$ cat config.mk
export PLATFORM = asap7
export DESIGN_NAME = alu_seq_fsm
export DESIGN_NICKNAME = d
export VERILOG_FILES = /design/src/rtl/alu_seq_fsm.sv
export SDC_FILE = /design/constraint.sdc
export NUM_CORES = 1
export LEC_CHECK = 0
export BUFFER_PORTS_ARGS = -buffer_cell BUFx4_ASAP7_75t_R
export CAP_MARGIN = 10
export CORE_ASPECT_RATIO = 1.75
export CORE_MARGIN = 3
export CORE_UTILIZATION = 55
export CORNER = WC
export DETAILED_ROUTE_END_ITERATION = 12
export HOLD_SLACK_MARGIN = 6.0
export PLACE_DENSITY = 0.78
export SLEW_MARGIN = 10
export SYNTH_ARGS = -nofsm -noshare
export SYNTH_HDL_FRONTEND = slang
export SYNTH_SLANG_ARGS = --single-unit
$ cat constraint.sdc
# times in ps, capacitances in fF
create_clock -name clk -period 850 [get_ports clk]
set_clock_uncertainty 10 [all_clocks]
set_input_delay 42.5 -clock clk [delete_from_list [all_inputs] [get_ports clk]]
set_output_delay 42.5 -clock clk [all_outputs]
set_load 0.5 [all_outputs]
$ cat src/rtl/alu_seq_fsm.sv
// alu_seq_fsm: sequential W-bit ALU with a valid/ready input, a registered
// result held under backpressure, a steppable/loadable op register and an
// iterative restoring divider for DIV/MOD with divide-by-zero flagging.
module alu_seq_fsm #(
  parameter int W = 8
) (
  input  logic           clk,
  input  logic           rst,
  input  logic [W-1:0]   ain,
  input  logic [W-1:0]   bin,
  input  logic           in_valid,
  output logic           in_ready,
  input  logic           s,
  input  logic           op_ld,
  input  logic [2:0]     op_in,
  output logic [2:0]     op_cur,
  output logic [2*W-1:0] out,
  output logic           out_valid,
  input  logic           out_ready,
  output logic           dz,
  output logic           busy
);

  localparam logic [2:0] OP_ADD = 3'd0;
  localparam logic [2:0] OP_SUB = 3'd1;
  localparam logic [2:0] OP_MUL = 3'd2;
  localparam logic [2:0] OP_MOD = 3'd3;
  localparam logic [2:0] OP_DIV = 3'd4;
  localparam logic [2:0] OP_AND = 3'd5;
  localparam logic [2:0] OP_OR  = 3'd6;
  localparam logic [2:0] OP_XOR = 3'd7;
  localparam int CW = (W > 2) ? $clog2(W) : 1;

  typedef enum logic [1:0] {IDLE, DIVIDE, DONE} state_t;

  state_t         r_state;
  logic [2:0]     r_op;
  logic           r_s_q;
  logic [W-1:0]   r_rem;
  logic [W-1:0]   r_quo;
  logic [W-1:0]   r_b;
  logic           r_is_mod;
  logic [CW-1:0]  r_cnt;
  logic [2*W-1:0] r_out;
  logic           r_out_valid;
  logic           r_dz;
  logic           r_busy;
  logic           r_in_ready;

  logic [2*W-1:0] w_a2, w_b2, w_res;
  logic [W:0]     w_sub;
  logic           w_dz, w_div_start, w_accept;
  logic [W:0]     w_rem_sh;
  logic           w_ge;
  logic [W-1:0]   w_rem_sub, w_rem_next, w_quo_next;

  assign w_a2     = {{W{1'b0}}, ain};
  assign w_b2     = {{W{1'b0}}, bin};
  assign w_sub    = {1'b0, ain} - {1'b0, bin};
  assign w_accept = in_valid && r_in_ready;

  // One restoring-division step: shift in the next dividend bit, subtract
  // the divisor when it fits. The difference is below the divisor whenever
  // it is kept, so W bits of it suffice.
  assign w_rem_sh   = {r_rem, r_quo[W-1]};
  assign w_ge       = (w_rem_sh >= {1'b0, r_b});
  assign w_rem_sub  = w_rem_sh[W-1:0] - r_b;
  assign w_rem_next = w_ge ? w_rem_sub : w_rem_sh[W-1:0];
  assign w_quo_next = {r_quo[W-2:0], w_ge};

  // Single-cycle results, including the divide-by-zero fallbacks.
  always_comb begin
    w_res       = '0;
    w_dz        = 1'b0;
    w_div_start = 1'b0;
    case (r_op)
      OP_ADD: w_res = w_a2 + w_b2;
      OP_SUB: w_res = {{(W-1){1'b0}}, w_sub};
      OP_MUL: w_res = w_a2 * w_b2;
      OP_MOD: begin
        w_res       = w_a2;
        w_dz        = (bin == '0);
        w_div_start = (bin != '0);
      end
      OP_DIV: begin
        w_res       = {{W{1'b0}}, {W{1'b1}}};
        w_dz        = (bin == '0);
        w_div_start = (bin != '0);
      end
      OP_AND: w_res = {{W{1'b0}}, ain & bin};
      OP_OR:  w_res = {{W{1'b0}}, ain | bin};
      OP_XOR: w_res = {{W{1'b0}}, ain ^ bin};
      default: w_res = '0;
    endcase
  end

  // Op register: direct load wins over an s rising edge; frozen outside IDLE.
  always_ff @(posedge clk) begin
    if (rst) begin
      r_op  <= '0;
      r_s_q <= 1'b0;
    end else begin
      r_s_q <= s;
      if (r_state == IDLE) begin
        if (op_ld)             r_op <= op_in;
        else if (s && !r_s_q)  r_op <= r_op + 3'd1;
      end
    end
  end

  // Main FSM with registered outputs; in_ready is a pure state decode.
  always_ff @(posedge clk) begin
    if (rst) begin
      r_state     <= IDLE;
      r_out       <= '0;
      r_out_valid <= 1'b0;
      r_dz        <= 1'b0;
      r_busy      <= 1'b0;
      r_in_ready  <= 1'b1;
      r_rem       <= '0;
      r_quo       <= '0;
      r_b         <= '0;
      r_is_mod    <= 1'b0;
      r_cnt       <= '0;
    end else begin
      case (r_state)
        IDLE: begin
          if (w_accept) begin
            r_in_ready <= 1'b0;
            if (w_div_start) begin
              r_state  <= DIVIDE;
              r_busy   <= 1'b1;
              r_rem    <= '0;
              r_quo    <= ain;
              r_b      <= bin;
              r_is_mod <= (r_op == OP_MOD);
              r_cnt    <= '0;
            end else begin
              r_state     <= DONE;
              r_out       <= w_res;
              r_dz        <= w_dz;
              r_out_valid <= 1'b1;
            end
          end
        end
        DIVIDE: begin
          r_rem <= w_rem_next;
          r_quo <= w_quo_next;
          r_cnt <= r_cnt + 1'b1;
          if (r_cnt == CW'(W-1)) begin
            r_state     <= DONE;
            r_busy      <= 1'b0;
            r_out_valid <= 1'b1;
            r_dz        <= 1'b0;
            r_out       <= r_is_mod ? {{W{1'b0}}, w_rem_next}
                                    : {{W{1'b0}}, w_quo_next};
          end
        end
        DONE: begin
          if (out_ready) begin
            r_state     <= IDLE;
            r_out_valid <= 1'b0;
            r_in_ready  <= 1'b1;
          end
        end
        default: r_state <= IDLE;
      endcase
    end
  end

  assign in_ready  = r_in_ready;
  assign op_cur    = r_op;
  assign out       = r_out;
  assign out_valid = r_out_valid;
  assign dz        = r_dz;
  assign busy      = r_busy;

endmodule

== Word-level counts from Yosys, hierarchy flattened ==
Cells that the tools add are included.

* $add $sub $neg: 5
* Multiply operators: 1
* Magnitude comparators: 1
* Equality and inequality tests: 15
* Multiplexer cells: 40
* Bitwise logic cells: 3
* Reduce and logical (&&, ||, !) cells: 20

{| class="wikitable"
|+ Operators by type and width
! kind !! count
|-
| 16-bit case mux with 8 select lines || 1
|-
| 16-bit two-way mux || 3
|-
| 8-bit two-way mux || 6
|-
| 16-bit case mux with 2 select lines || 1
|-
| 8-bit case mux with 2 select lines || 2
|-
| 8-bit by 8-bit multiplier with 16-bit output || 1
|-
| 3-bit equality test, second input constant || 5
|-
| 1-bit two-way mux || 13
|-
| 3-bit two-way mux || 4
|-
| 3-bit AND reduction || 4
|-
| 2-bit inequality test, second input constant || 5
|-
| 8-bit by 8-bit adder with 9-bit output || 1
|-
| 9-bit by 8-bit greater-or-equal comparator with 1-bit output || 1
|-
| 8-bit by 8-bit subtractor with 9-bit output || 1
|-
| 8-bit bitwise AND || 1
|-
| 8-bit zero test || 1
|-
| 2-bit two-way mux || 4
|-
| 8-bit bitwise OR || 1
|-
| 4-bit AND reduction || 2
|-
| 8-bit nonzero test || 1
|-
| 8-bit subtractor || 1
|-
| 8-bit XOR || 1
|-
| 3-bit by 1-bit adder with 3-bit output, second input constant || 2
|-
| 3-bit by 2-bit equality test with 1-bit output, second input constant || 2
|-
| 16 further kinds || 21
|}

* Bits in registers: 54
* Logic and storage cells: 98

== Logic depth before layout (Yosys ltp) ==
Gate-level depths: netlist of the first run.

* Depth after elaboration: 6
* Gate-level depth with buffers: 20
* Mapped depth without buffers: 19

== Worst setup path before layout of the first run ==
Ideal clock, no wire load.

* Path kind: input-to-reg
* From: input bin[3]
* To: register r_out[13], in the netlist out[13]
* Setup time: 27.6 ps
* Arrival: 877.6 ps
* Path slack: -65.1 ps
* Stages: 18
* Path through: BUFx2 -> AND2x2 -> AND2x2 -> FAx1 -> XOR2x2 -> FAx1 -> FAx1 -> FAx1 -> INVx1 -> FAx1 -> MAJx2 -> MAJx2 -> OA31x2 -> NOR2x1 -> AOI22x1 -> XOR2x2 -> AO32x1 -> BUFx2

* Longest elaborated chain between the ends: 5
* Elaborated cells on any way between the ends: 9
* Classes of those cells: mul (1); eq/ne (1); mux (5); reduce/logical (2)

{| class="wikitable"
|+ Ends and longest elaborated chain
! what !! RTL line !! source
|-
| from (decl) || 10 || <nowiki>input logic [W-1:0] bin,</nowiki>
|-
| 8-bit by 8-bit multiplier with 16-bit output || 79 || <nowiki>OP_MUL: w_res = w_a2 * w_b2;</nowiki>
|-
| 16-bit case mux with 8 select lines || 76 || <nowiki>case (r_op)</nowiki>
|-
| 16-bit two-way mux || 130 || <nowiki>if (w_div_start) begin</nowiki>
|-
| 16-bit two-way mux || 128 || <nowiki>if (w_accept) begin</nowiki>
|-
| 16-bit case mux with 2 select lines || 126 || <nowiki>case (r_state)</nowiki>
|-
| to (signal assigned) || 140 || <nowiki>r_out <= w_res;</nowiki>
|-
| to (signal assigned) || 155 || <nowiki>r_out <= r_is_mod ? {{W{1'b0}}, w_rem_next}</nowiki>
|-
| to (decl) || 44 || <nowiki>logic [2*W-1:0] r_out;</nowiki>
|}

Several ways; a longest one is shown, not always the timed one. The select of a mux whose other input is x is not followed.
A chain may end at the register's enable or synchronous reset.

== Worst setup path in the final report of the first run ==
* From: register r_op[1], in the netlist op_cur[1]
* To: register r_out[7], in the netlist out[7]

* Longest elaborated chain between the ends: 5
* Elaborated cells on any way between the ends: 16
* Classes of those cells: eq/ne (8); mux (5); reduce/logical (3)

{| class="wikitable"
|+ Ends and longest elaborated chain
! what !! RTL line !! source
|-
| from (decl) || 37 || <nowiki>logic [2:0] r_op;</nowiki>
|-
| from (signal assigned) || 105 || <nowiki>if (op_ld) r_op <= op_in;</nowiki>
|-
| from (signal assigned) || 106 || <nowiki>else if (s && !r_s_q) r_op <= r_op + 3'd1;</nowiki>
|-
| 3-bit equality test (tied with other cells) || 76 ||
|-
| 16-bit case mux with 8 select lines / 2-bit OR reduction (equally long branches) || n/a ||
|-
| 16-bit two-way mux / 1-bit two-way mux (equally long branches) || n/a ||
|-
| 16-bit two-way mux / 2-bit inequality test (equally long branches) || n/a ||
|-
| 16-bit case mux with 2 select lines / 4-bit AND reduction (equally long branches) || n/a ||
|}

Several ways; a longest one is shown, not always the timed one. The select of a mux whose other input is x is not followed.

==> results of run 1 <==
[timing repair]
| action | CTS | global route |
|---|---|---|
| pin swaps | 0 | 0 |
| endpoints found under the hold margin | 14 | 0 |
| hold buffers | 5 | 0 |
| setup endpoints to repair | 1 | 2 |
| setup buffers | 0 | 0 |
| gates cloned | 0 | 0 |
[flip-flops by register name (all words and copies together), names as in the netlist]
signal,flops
out,16
r_b,8
r_quo,8
r_rem,8
op_cur,3
r_cnt,3
r_state,2
busy,1
dz,1
in_ready,1
out_valid,1
r_is_mod,1
r_s_q,1
[cell usage in the layout (no fill, tap or decap), drive strengths merged, types with 7 or more instances in the layout]
| cell | Yosys | layout |
|---|---|---|
| OA21 | 40 | 40 |
| OA211 | 34 | 34 |
| INV | 112 | 112 |
| AO22 | 11 | 11 |
| NOR2 | 24 | 24 |
| FA | 44 | 44 |
| DFFHQN | 54 | 54 |
| AO21 | 58 | 58 |
| AO221 | 7 | 7 |
| AO32 | 9 | 9 |
| XOR2 | 27 | 27 |
| OR2 | 13 | 13 |
| XNOR2 | 36 | 36 |
| NAND2 | 35 | 35 |
| AOI211 | 10 | 10 |
| MAJ | 16 | 16 |
| AND2 | 88 | 88 |
| OR3 | 19 | 19 |
| AND3 | 20 | 20 |
| BUF | 60 | 130 |
[metal layers]
layer	vias to the layer above	global-route usage, %	part of all wire, %
M1	2533	-	-
M2	3718	12.4	30
M3	352	16.7	59
M4	56	1.17	7.8
M5	0	1.75	3.5
M6	0	0	0
M7	-	0	0
[power by group through the flow]
stage	clock network (mW)	registers, mW	logic, mW
2_1_floorplan	0	0.0709	0.164
3_3_place_gp	0	0.0720	0.195
3_5_place_dp	0	0.0721	0.198
4_1_cts	0.0393	0.0694	0.198
5_1_grt	0.0412	0.0697	0.207
6_report	0.0397	0.0694	0.198
[path summary, 6_finish.rpt]
path	start	to	slack [ps]	cells past startpoint
worst max-delay path	op_cur[1]$_SDFFE_PP0P_	out[7]$_SDFFE_PP0P_	-20	19
worst min-delay path	in_valid	in_ready$_SDFFE_PP1P_	12	4
worst max register to register	op_cur[1]$_SDFFE_PP0P_	out[7]$_SDFFE_PP0P_	-20	19
worst min register to register	r_quo[3]$_SDFFE_PP0P_	r_quo[3]$_SDFFE_PP0P_	81	1
[worst max-delay path, stage by stage, from the launching register on]
cell	delay, ps
DFFHQNx1	94
AND2x4	37
AO21x1	29
XNOR2x2	58
FAx1	49
FAx1	53
FAx1	44
INVx1	30
FAx1	35
INVx1	30
FAx1	36
INVx1	28
FAx1	46
FAx1	79
INVx1	20
AO22x1	36
OA222x2	48
AO21x1	25
AO21x1	31
OA21x2	33
[Yosys cell counts]
cell type,n
INVx1,112
AND2x2,88
AO21x1,57
BUFx2,55
DFFHQNx1,54
FAx1,44
OA21x2,40
XNOR2x2,36
NAND2x1,34
OA211x2,34
XOR2x2,27
NOR2x1,24
AND3x1,20
OR3x1,19
MAJx2,16
OR2x2,13
AO22x1,11
AOI211x1,10
AO32x1,9
AO221x1,7
AOI21x1,6
OR4x1,6
OAI21x1,5
AND4x1,3
AOI22x1,3
BUFx3,3
OAI22x1,3
AND5x1,2
BUFx6f,2
NAND3x1,2
OA222x2,2
OA31x2,2
AO21x2,1
AO31x2,1
AOI221x1,1
NAND2x2,1
NOR3x1,1
OA33x2,1
OR5x1,1
[cell type report]
cell class	count	share of cell area, %
clock inverter	1	0.325
clock buffer	7	1.03
inverter	112	4.96
timing repair buffer	123	10.8
multi-input combinational	530	63.4
sequential	54	15.9
tap	120	3.54
[cell families (layout without fill, tap and decap cells)]
kind of cell	count (synthesis)	in the layout	share of synthesized area [%]
flip-flops	54	54	18.0
AO/OA/AOI/OAI	193	193	25.0
XOR/XNOR	63	63	11.5
buffers and inverters	172	243	10.8
adder cells (fa/ha/maj)	60	60	12.7
AND/OR/NAND/NOR	214	214	22.0
==> impl_results.md, run 1 <==
* Hpwl dp at 1660 um
* Count of cell types in the netlist at 39
* Worst Max-Slew Pin Slew at 231 ps
* Synth area leaders: DFFHQNx1, FAx1, AND2x2
* Die span in x at 15.5 um
* Hold WC Path Type: in -> reg
* # port buffers at 47
* WL/cell at 2.09 um
* Antenna viol nets, final at 0
* Fill cell count at 839
* Sequential Area at 15.7 um^2
* Synth-to-layout area growth at 12.8%
* Post-cts gate resize count at 0
* Inserted Clock Buffers at 5
* Max frequency at 1150 MHz
* Pre-CTS setup slack at -50.4 ps
* Fin Setup TNS at -20.3 ps
* Mapped cell area at 87.5 um^2
* Drt via density at 7.03
* Register area share after synthesis at 18.0%
* Leakage power at 1220 nW
* RSZ-0062 raised after global routing: true
* DRC viols at 0
* Crit end category: flop
* CTS clk-pin slew, worst paths at 49 ps
* Initial Utilization at 56.9%
* Period minus WS final at 870 ps
* Syn nets at 825
* Largest net degree at the start of global routing at 33
* Final Non-Filler Cells at 947
* # H-tree levels at 2
* Die ar. at 352 um^2
* Internal at 0.193 mW
* Final instance area at 98.8 um^2
* Crit path required time at 910 ps
* Core footprint at 154 um^2
* Multi-input logic area at 62.6 um^2
* Failing checks: setup timing
* Flops & latches, synth at 54
* Post-synth top area share at 18.0%
* Sequential Power Share at 22.6%
* Final core utilization at 64.1%
* First-pass GRT wire length at 3190 um
* Row count at 60
* Final setup viols at 1
* Dpl cell area at 97.1 um^2
* CTS tree: built
* Logic pwr share at 64.4%
* Slew margin rel. at 27.8%
* Nets@finish at 895
* Die height at 22.7 um
* Sw Share at 36.7%
* I/O pins at 48
* P_sw at 0.113 mW
* Synth area leader: DFFHQNx1
* Share of layout cells above drive strength 1 at 47.6%
* Mapped Cells at 756
* Remaining global-route overflow at 0
* Crit path DAT at 930 ps
* Power Total at 0.307 mW
* Inst Count DP at 934
* P per Cell Area at 3110 mW/mm^2
* WL final at 1980 um
* Via count at 6,659
* Hold slack at 11.8 ps
* WS Path Type: reg -> reg
* RD Place Congestion at 0.580
* Yosys warning count at 1
* Total GRT Usage at 6.75%
* Crit path launch type: flop
* First-pass DRT Iterations at 6
* N_diodes at 0
* DRT M2 WL at 592 um
* Vias in the first global route at 6,451
* Num Clock Sinks at 54
* Max-cap viol count at 0
* Worst setup margin at -20.3 ps
* Outcome: complete, but fails checks
* M3 wire len at 1160 um
* Final Hold Viols at 0
* Max Root-Sink Buffers at 2
* Skew-Pair Late Insertion Delay at 89 ps
* Clock network fraction of total power at 12.9%
* Starting DRC count in detailed routing at 159
* Clock root cell: BUFx4
* Final Cycle Share at 102%
* Mapped Avg Cell Area at 0.116 um^2
* Max-slew violation count at 0
* CP max FO at 2
* Maximum VDD drop at 1080 uV
* DR WL M4 at 154 um
(Power assumes the default switching activity.)
==> run 2, diff against run 1 <==
PLACE_DENSITY = 0.76   (was 0.78)
RECOVER_POWER = 25   (was unset)
clock period = 925 ps   (was 850 ps; I/O delays follow)
==> run 2 against run 1 <==
Clock power is 12% lower. Non-clock buffer count decreased by 54. Worst hold slack improved by 1.7 ps. Setup slack improved by 70 ps. Critical path depth unchanged. Die area is the same. The flow now finishes without violations.
==> impl_results.md, run 2 (synthesis gave the netlist of run 1 again) <==
* Critical path's largest stage delay at 91 ps (was 94 ps)
* Bufs and invs on worst path at 4 (unchanged)
* DRC viols at 0 (unchanged)
* Dpl cell area at 92.6 um^2 (was 97.1 um^2)
* Most common cell after layout, fill and taps aside: INVx1 (unchanged)
* Crit path DAT at 934 ps (was 930 ps)
* CP max FO at 3 (was 2)
* Row count at 60 (unchanged)
* Via count at 6,463 (was 6,659)
* RSZ-0062 raised after global routing: false (was true)
* Worst Setup SP: op_cur[1]$_SDFFE_PP0P_ (unchanged)
* Num Clock Sinks at 54 (unchanged)
* Hold WC Path Type: in -> reg (unchanged)
* Slew margin rel. at 33.7% (was 27.8%)
* M3 Track Usage GR at 16.3% (was 16.7%)
* Crit path required time at 984 ps (was 910 ps)
* Max-slew violation count at 0 (unchanged)
* Global route hottest layer: M3 (unchanged)
* Final setup viols at 0 (was 1)
* Drt via density at 7.24 (was 7.03)
* Remaining global-route overflow at 0 (unchanged)
* CTS clk-pin slew, worst paths at 46 ps (was 49 ps)
* Clock root cell: BUFx4 (unchanged)
* Slowest CP cell: DFFHQNx1 (unchanged)
* Post-CTS Setup Inserts at 0 (unchanged)
* Initial Utilization at 56.9% (unchanged)
* Starting DRC count in detailed routing at 142 (was 159)
* Hold slack at 13.5 ps (was 11.8 ps)
* WL/cell at 2.19 um (was 2.09 um)
* P per Cell Area at 2870 mW/mm^2 (was 3110 mW/mm^2)
* FF-to-FF setup slack at 50 ps (was -20 ps)
* WP depth at 19 (unchanged)
* Crit end category: flop (unchanged)
* Reg-to-reg endpoint: out[7]$_SDFFE_PP0P_ (unchanged)
* # port buffers at 47 (unchanged)
* WHS Path Cells at 3 (was 4)
* Nets@finish at 841 (was 895)
* Die span in x at 15.5 um (unchanged)
* I/O pins at 48 (unchanged)
* Leakage power at 1150 nW (was 1220 nW)
* N_diodes at 0 (unchanged)
* Skew-Pair Late Insertion Delay at 87 ps (was 89 ps)
* Maximum VDD drop at 955 uV (was 1080 uV)
* CTS tree: built (unchanged)
* Outcome: finished, final reports clean (was complete, but fails checks)
* Final Cycle Share at 94.6% (was 102%)
* WL final at 1960 um (was 1980 um)
* Hpwl dp at 1600 um (was 1660 um)
* Synth-to-layout area growth at 7.48% (was 12.8%)
* Grt M4 use at 1.21% (was 1.17%)
* Core footprint at 154 um^2 (unchanged)
* Cell mode on critical path: FAx1 (unchanged)
* Max frequency at 1140 MHz (was 1150 MHz)
* Inserted Clock Buffers at 5 (unchanged)
* Worst Hold End: r_s_q$_SDFF_PP0_ (was in_ready$_SDFFE_PP1P_)
* Crit path launch type: flop (unchanged)
* Worst setup margin at 50.2 ps (was -20.3 ps)
* R2r startpoint: op_cur[1]$_SDFFE_PP0P_ (unchanged)
* Final instance area at 94.1 um^2 (was 98.8 um^2)
* First-pass GRT wire length at 3100 um (was 3190 um)
* CP top delay family: adder cells (unchanged)
* Max-cap viol count at 0 (unchanged)
* WS Path Type: reg -> reg (unchanged)
* Fin Setup TNS at 0 ps (was -20.3 ps)
* First-pass DRT Iterations at 4 (was 6)
* Final Non-Filler Cells at 893 (was 947)
* Period minus WS final at 875 ps (was 870 ps)
* Die ar. at 352 um^2 (unchanged)
* Commonest non-fill, non-tap cells in the layout: INVx1, AND2x2, AO21x1 (was INVx1, AND2x2, BUFx2)
* Pre-CTS setup slack at -19.9 ps (was -50.4 ps)
* Worst reg-to-reg path cell count at 19 (unchanged)
* Inst Count DP at 881 (was 934)
* Worst Max-Slew Pin Slew at 212 ps (was 231 ps)
* Largest net degree at the start of global routing at 33 (unchanged)
* Largest register FFs at 16 (unchanged)
* Die height at 22.7 um (unchanged)
* Max Root-Sink Buffers at 2 (unchanged)
* # H-tree levels at 2 (unchanged)
* M2 GRT Util at 11.8% (was 12.4%)
* Final core utilization at 61.1% (was 64.1%)
* Share of layout cells above drive strength 1 at 44.0% (was 47.6%)
* RD Place Congestion at 0.567 (was 0.580)
* Min-delay src: s (was in_valid)
* Antenna viol nets, final at 0 (unchanged)
* Power Total at 0.270 mW (was 0.307 mW)
* CP Cell Sequence: AND2x4 > AO21x1 > XNOR2x2 > FAx1 > FAx1 > FAx1 > INVx1 > FAx1 > INVx1 > FAx1 > INVx1 > FAx1 > FAx1 > INVx1 > AO22x1 > OA222x2 > AO21x1 > AO21x1 > OA21x2 (unchanged)
* Total GRT Usage at 6.60% (was 6.75%)
* Vias in the first global route at 6,180 (was 6,451)
* Fill cell count at 843 (was 839)
* Final Hold Viols at 0 (unchanged)
==> run 2: worst max path at each step <==
stage,to,slack (ps)
detailed placement,out[13]$_SDFFE_PP0P_,-20
CTS,out[7]$_SDFFE_PP0P_,44
floorplan,out[13]$_SDFFE_PP0P_,6
global placement,out[13]$_SDFFE_PP0P_,-0.7
global route,out[7]$_SDFFE_PP0P_,5
finish,out[7]$_SDFFE_PP0P_,50
==> run 2: tightest hold or removal path, cell delays in order <==
cell	delay, ps
BUFx2	23
BUFx4	38
AND2x2	31
==> run 2: final cells by class <==
type	count	area, um^2	share of cell area [%]
Multi-Input combinational cell	530	62.4	66.4
Sequential cell	54	15.7	16.7
Timing Repair Buffer	69	6.40	6.80
Inverter	112	4.90	5.21
Tap cell	120	3.50	3.72
Clock buffer	7	1.02	1.08
Clock inverter	1	0.0729	0.0775
==> run 2: what timing repair did <==
item | CTS | global route
resized for setup | 0 | 2
setup endpoints to repair | 0 | 1
hold buffers | 4 | 0
endpoints found under the hold margin | 6 | 0
==> run 2: report_power, final <==
part / internal, mW / switching [mW] / total [mW]
Sequential: 0.0605 / 0.00318 / 0.0638
Clock: 0.0174 / 0.0177 / 0.0351
Combinational: 0.0904 / 0.0797 / 0.171
==> run 2: metal layers <==
metal	share of wire [%]	wire (um)
M2	30	584
M3	59	1150
M4	7.1	139
M5	4.4	87
M6	0	0
M7	0	0
==> run 3, diff against run 2 <==
ABC_AREA = 1   (was unset)
PLACE_DENSITY = 0.75   (was 0.76)
==> run 3 against run 2 <==
Non-clock buffer count fell by 8. Die area rose by 2.6%. Power rose by 23%. Core utilization fell by 1.1 points. First-iteration DRC count fell by 29%. Area after synthesis rose by 3.8%. Sequential share of layout area fell by 0.53 points. Synthesized cell count rose by 6.3%. Worst hold slack got worse by 5.8 ps. Maximum frequency rose by 3.5%. Setup slack improved by 29 ps. Highest routed layer unchanged.
==> impl_results.md, run 3 <==
* I/O pins at 48 (unchanged)
* Sw Share at 44.9% (was 37.3%)
* Sequential Area at 15.7 um^2 (unchanged)
* # port buffers at 47 (unchanged)
* RD Place Congestion at 0.562 (was 0.567)
* RSZ-0062 raised after global routing: false (unchanged)
* Inst Count DP at 943 (was 881)
* Row count at 62 (was 60)
* Final Non-Filler Cells at 953 (was 893)
* Register area share after synthesis at 17.3% (was 18.0%)
* WL/cell at 2.08 um (was 2.19 um)
* Hold slack at 7.75 ps (was 13.5 ps)
* Die span in x at 15.7 um (was 15.5 um)
* Period minus WS final at 846 ps (was 875 ps)
* Syn nets at 873 (was 825)
* Dpl cell area at 96.3 um^2 (was 92.6 um^2)
* Min-delay src: op_ld (was s)
* Mapped Avg Cell Area at 0.113 um^2 (was 0.116 um^2)
* Internal at 0.182 mW (was 0.168 mW)
* Share of layout cells above drive strength 1 at 31.6% (was 44.0%)
* P_sw at 0.150 mW (was 0.101 mW)
* Antenna viol nets, final at 0 (unchanged)
* Pre-CTS setup slack at 34.3 ps (was -19.9 ps)
* Max-cap viol count at 0 (unchanged)
* N_diodes at 0 (unchanged)
* Leakage power at 1120 nW (was 1150 nW)
* CTS clk-pin slew, worst paths at 43 ps (was 46 ps)
* CTS tree: built (unchanged)
* First-pass DRT Iterations at 2 (was 4)
* Synth area leaders: DFFHQNx1, FAx1, AOI21x1 (was DFFHQNx1, FAx1, AND2x2)
* Via count at 6,469 (was 6,463)
* Core footprint at 162 um^2 (was 154 um^2)
* Flops & latches, synth at 54 (unchanged)
* Clock root cell: BUFx4 (unchanged)
* Max Root-Sink Buffers at 2 (unchanged)
* Die ar. at 362 um^2 (was 352 um^2)
* Slowest CP cell: FAx1 (was DFFHQNx1)
* Inserted Clock Buffers at 5 (unchanged)
* DRC viols at 0 (unchanged)
* Drt via density at 6.79 (was 7.24)
* WL final at 1980 um (was 1960 um)
* Most common cell after layout, fill and taps aside: INVx1 (unchanged)
* Max frequency at 1180 MHz (was 1140 MHz)
* Nets@finish at 897 (was 841)
* Cell with the most instances after synthesis: INVx1 (unchanged)
* Worst Max-Slew Pin Slew at 297 ps (was 212 ps)
* Sequential Power Share at 22.6% (was 23.6%)
* Synth-to-layout area growth at 6.90% (was 7.48%)
* Outcome: finished, final reports clean (unchanged)
* Count of cell types in the netlist at 46 (was 39)
* Commonest non-fill, non-tap cells in the layout: INVx1, NAND2x1, AND2x2 (was INVx1, AND2x2, AO21x1)
* Final core utilization at 60.0% (was 61.1%)
* Final Cycle Share at 91.4% (was 94.6%)
* Maximum VDD drop at 1350 uV (was 955 uV)
* WS Path Type: reg -> reg (unchanged)
* Largest net degree at the start of global routing at 41 (was 33)
* Final Hold Viols at 0 (unchanged)
* Hpwl dp at 1680 um (was 1600 um)
* P per Cell Area at 3430 mW/mm^2 (was 2870 mW/mm^2)
* Synth area leader: DFFHQNx1 (unchanged)
* Die height at 23.0 um (was 22.7 um)
* Crit path required time at 985 ps (was 984 ps)
* CP max FO at 2 (was 3)
* Async SR Flop Fraction at 0% (unchanged)
* Fin Setup TNS at 0 ps (unchanged)
* CP Cell Sequence: AND2x2 > AO21x1 > XNOR2x2 > FAx1 > FAx1 > FAx1 > INVx1 > FAx1 > INVx1 > FAx1 > INVx1 > FAx1 > FAx1 > OR3x1 > NAND2x1 > OR4x1 > AOI21x1 > AOI21x1 (was AND2x4 > AO21x1 > XNOR2x2 > FAx1 > FAx1 > FAx1 > INVx1 > FAx1 > INVx1 > FAx1 > INVx1 > FAx1 > FAx1 > INVx1 > AO22x1 > OA222x2 > AO21x1 > AO21x1 > OA21x2)
* Remaining global-route overflow at 0 (unchanged)
* Logic pwr share at 69.4% (was 63.4%)
* Critical path's largest stage delay at 106 ps (was 91 ps)
* First-pass GRT wire length at 3140 um (was 3100 um)
* Final instance area at 97.1 um^2 (was 94.1 um^2)
* Multi-input logic area at 65.0 um^2 (was 62.4 um^2)
* Hold WC Path Type: in -> reg (unchanged)
* Bufs and invs on worst path at 3 (was 4)
* Starting DRC count in detailed routing at 101 (was 142)
* Crit path launch type: flop (unchanged)
* Mapped Cells at 804 (was 756)
* Vias in the first global route at 6,430 (was 6,180)
* Crit end category: flop (unchanged)
* Post-cts gate resize count at 0 (unchanged)
* Mapped cell area at 90.9 um^2 (was 87.5 um^2)
* Most frequent cells after synthesis: INVx1, NAND2x1, AND2x2, AOI21x1, AO21x1 (was INVx1, AND2x2, AO21x1, BUFx2, DFFHQNx1)
* Final setup viols at 0 (unchanged)
* Slew margin rel. at 7.24% (was 33.7%)
* Worst setup margin at 79.4 ps (was 50.2 ps)
* Yosys warning count at 1 (unchanged)
* R2r startpoint: op_cur[1]$_SDFFE_PP0P_ (unchanged)
* Power Total at 0.333 mW (was 0.270 mW)
* # H-tree levels at 2 (unchanged)
* Post-synth top area share at 17.3% (was 18.0%)
* Worst Setup SP: op_cur[1]$_SDFFE_PP0P_ (unchanged)
* Cell mode on critical path: FAx1 (unchanged)
* Skew-Pair Late Insertion Delay at 87 ps (about the same)
* Largest register FFs at 16 (unchanged)
* Dominant synthesized flop cell: DFFHQNx1 (unchanged)
* Initial Utilization at 56.2% (was 56.9%)
* Total GRT Usage at 6.64% (was 6.60%)
* CP top delay family: adder cells (unchanged)
* Max-slew violation count at 0 (unchanged)
* Num Clock Sinks at 54 (unchanged)
* Fill cell count at 920 (was 843)
* Clock network fraction of total power at 8.0% (was 13.0%)
* Crit path DAT at 905 ps (was 934 ps)
-- run 3: cells by family after synthesis --
logic type,share of synthesized area [%]
fa+ha+maj,10.3
xor+xnor,9.19
buf+inv,11.2
simple gates,26.3
flops,17.3
compound gates,25.7
-- run 3: repair_timing --
action	CTS	global route
hold buffers	2	0
hold endpoints to repair	4	0
setup buffers	0	0
-- run 3: worst paths after layout --
path,to,slack [ps],cells past startpoint
hold reg to reg,r_b[7]$_SDFFE_PP0P_,77,1
setup reg to reg,out[7]$_SDFFE_PP0P_,79,18
setup / recovery,out[7]$_SDFFE_PP0P_,79,18
hold / removal,op_cur[0]$_SDFFE_PP0P_,8,4
-- run 3: tightest hold or removal path, cell delays in order --
cell     delay [ps]
BUFx4            32
AOI21x1          13
NOR2x1           21
AOI21x1          18
-- run 3: metal layers --
layer  vias up  wire length, um  global-route usage [%]
M7           -                0                       0
M6           0                0                       0
M5           0              103                    2.64
M4          61              110                   0.727
M3         305             1220                    17.0
M2        3619              546                    10.9
M1        2484                -                       -
-- run 3: power groups by stage --
stage	clock network (mW)	logic, mW	registers [mW]
3_3_place_gp	0	0.229	0.0778
4_1_cts	0.0266	0.232	0.0756
5_1_grt	0.0280	0.243	0.0760
2_1_floorplan	0	0.202	0.0769
6_report	0.0266	0.231	0.0754
3_5_place_dp	0	0.232	0.0780
-- run 3: final cells by class --
cell class	instances	area share (%)
multi-input cells	567	66.9
flip-flops and latches	54	16.2
inverters	139	6.48
repair buffers	61	5.96
well taps	124	3.72
clock buffers	7	0.675
clock inverters	1	0.0751
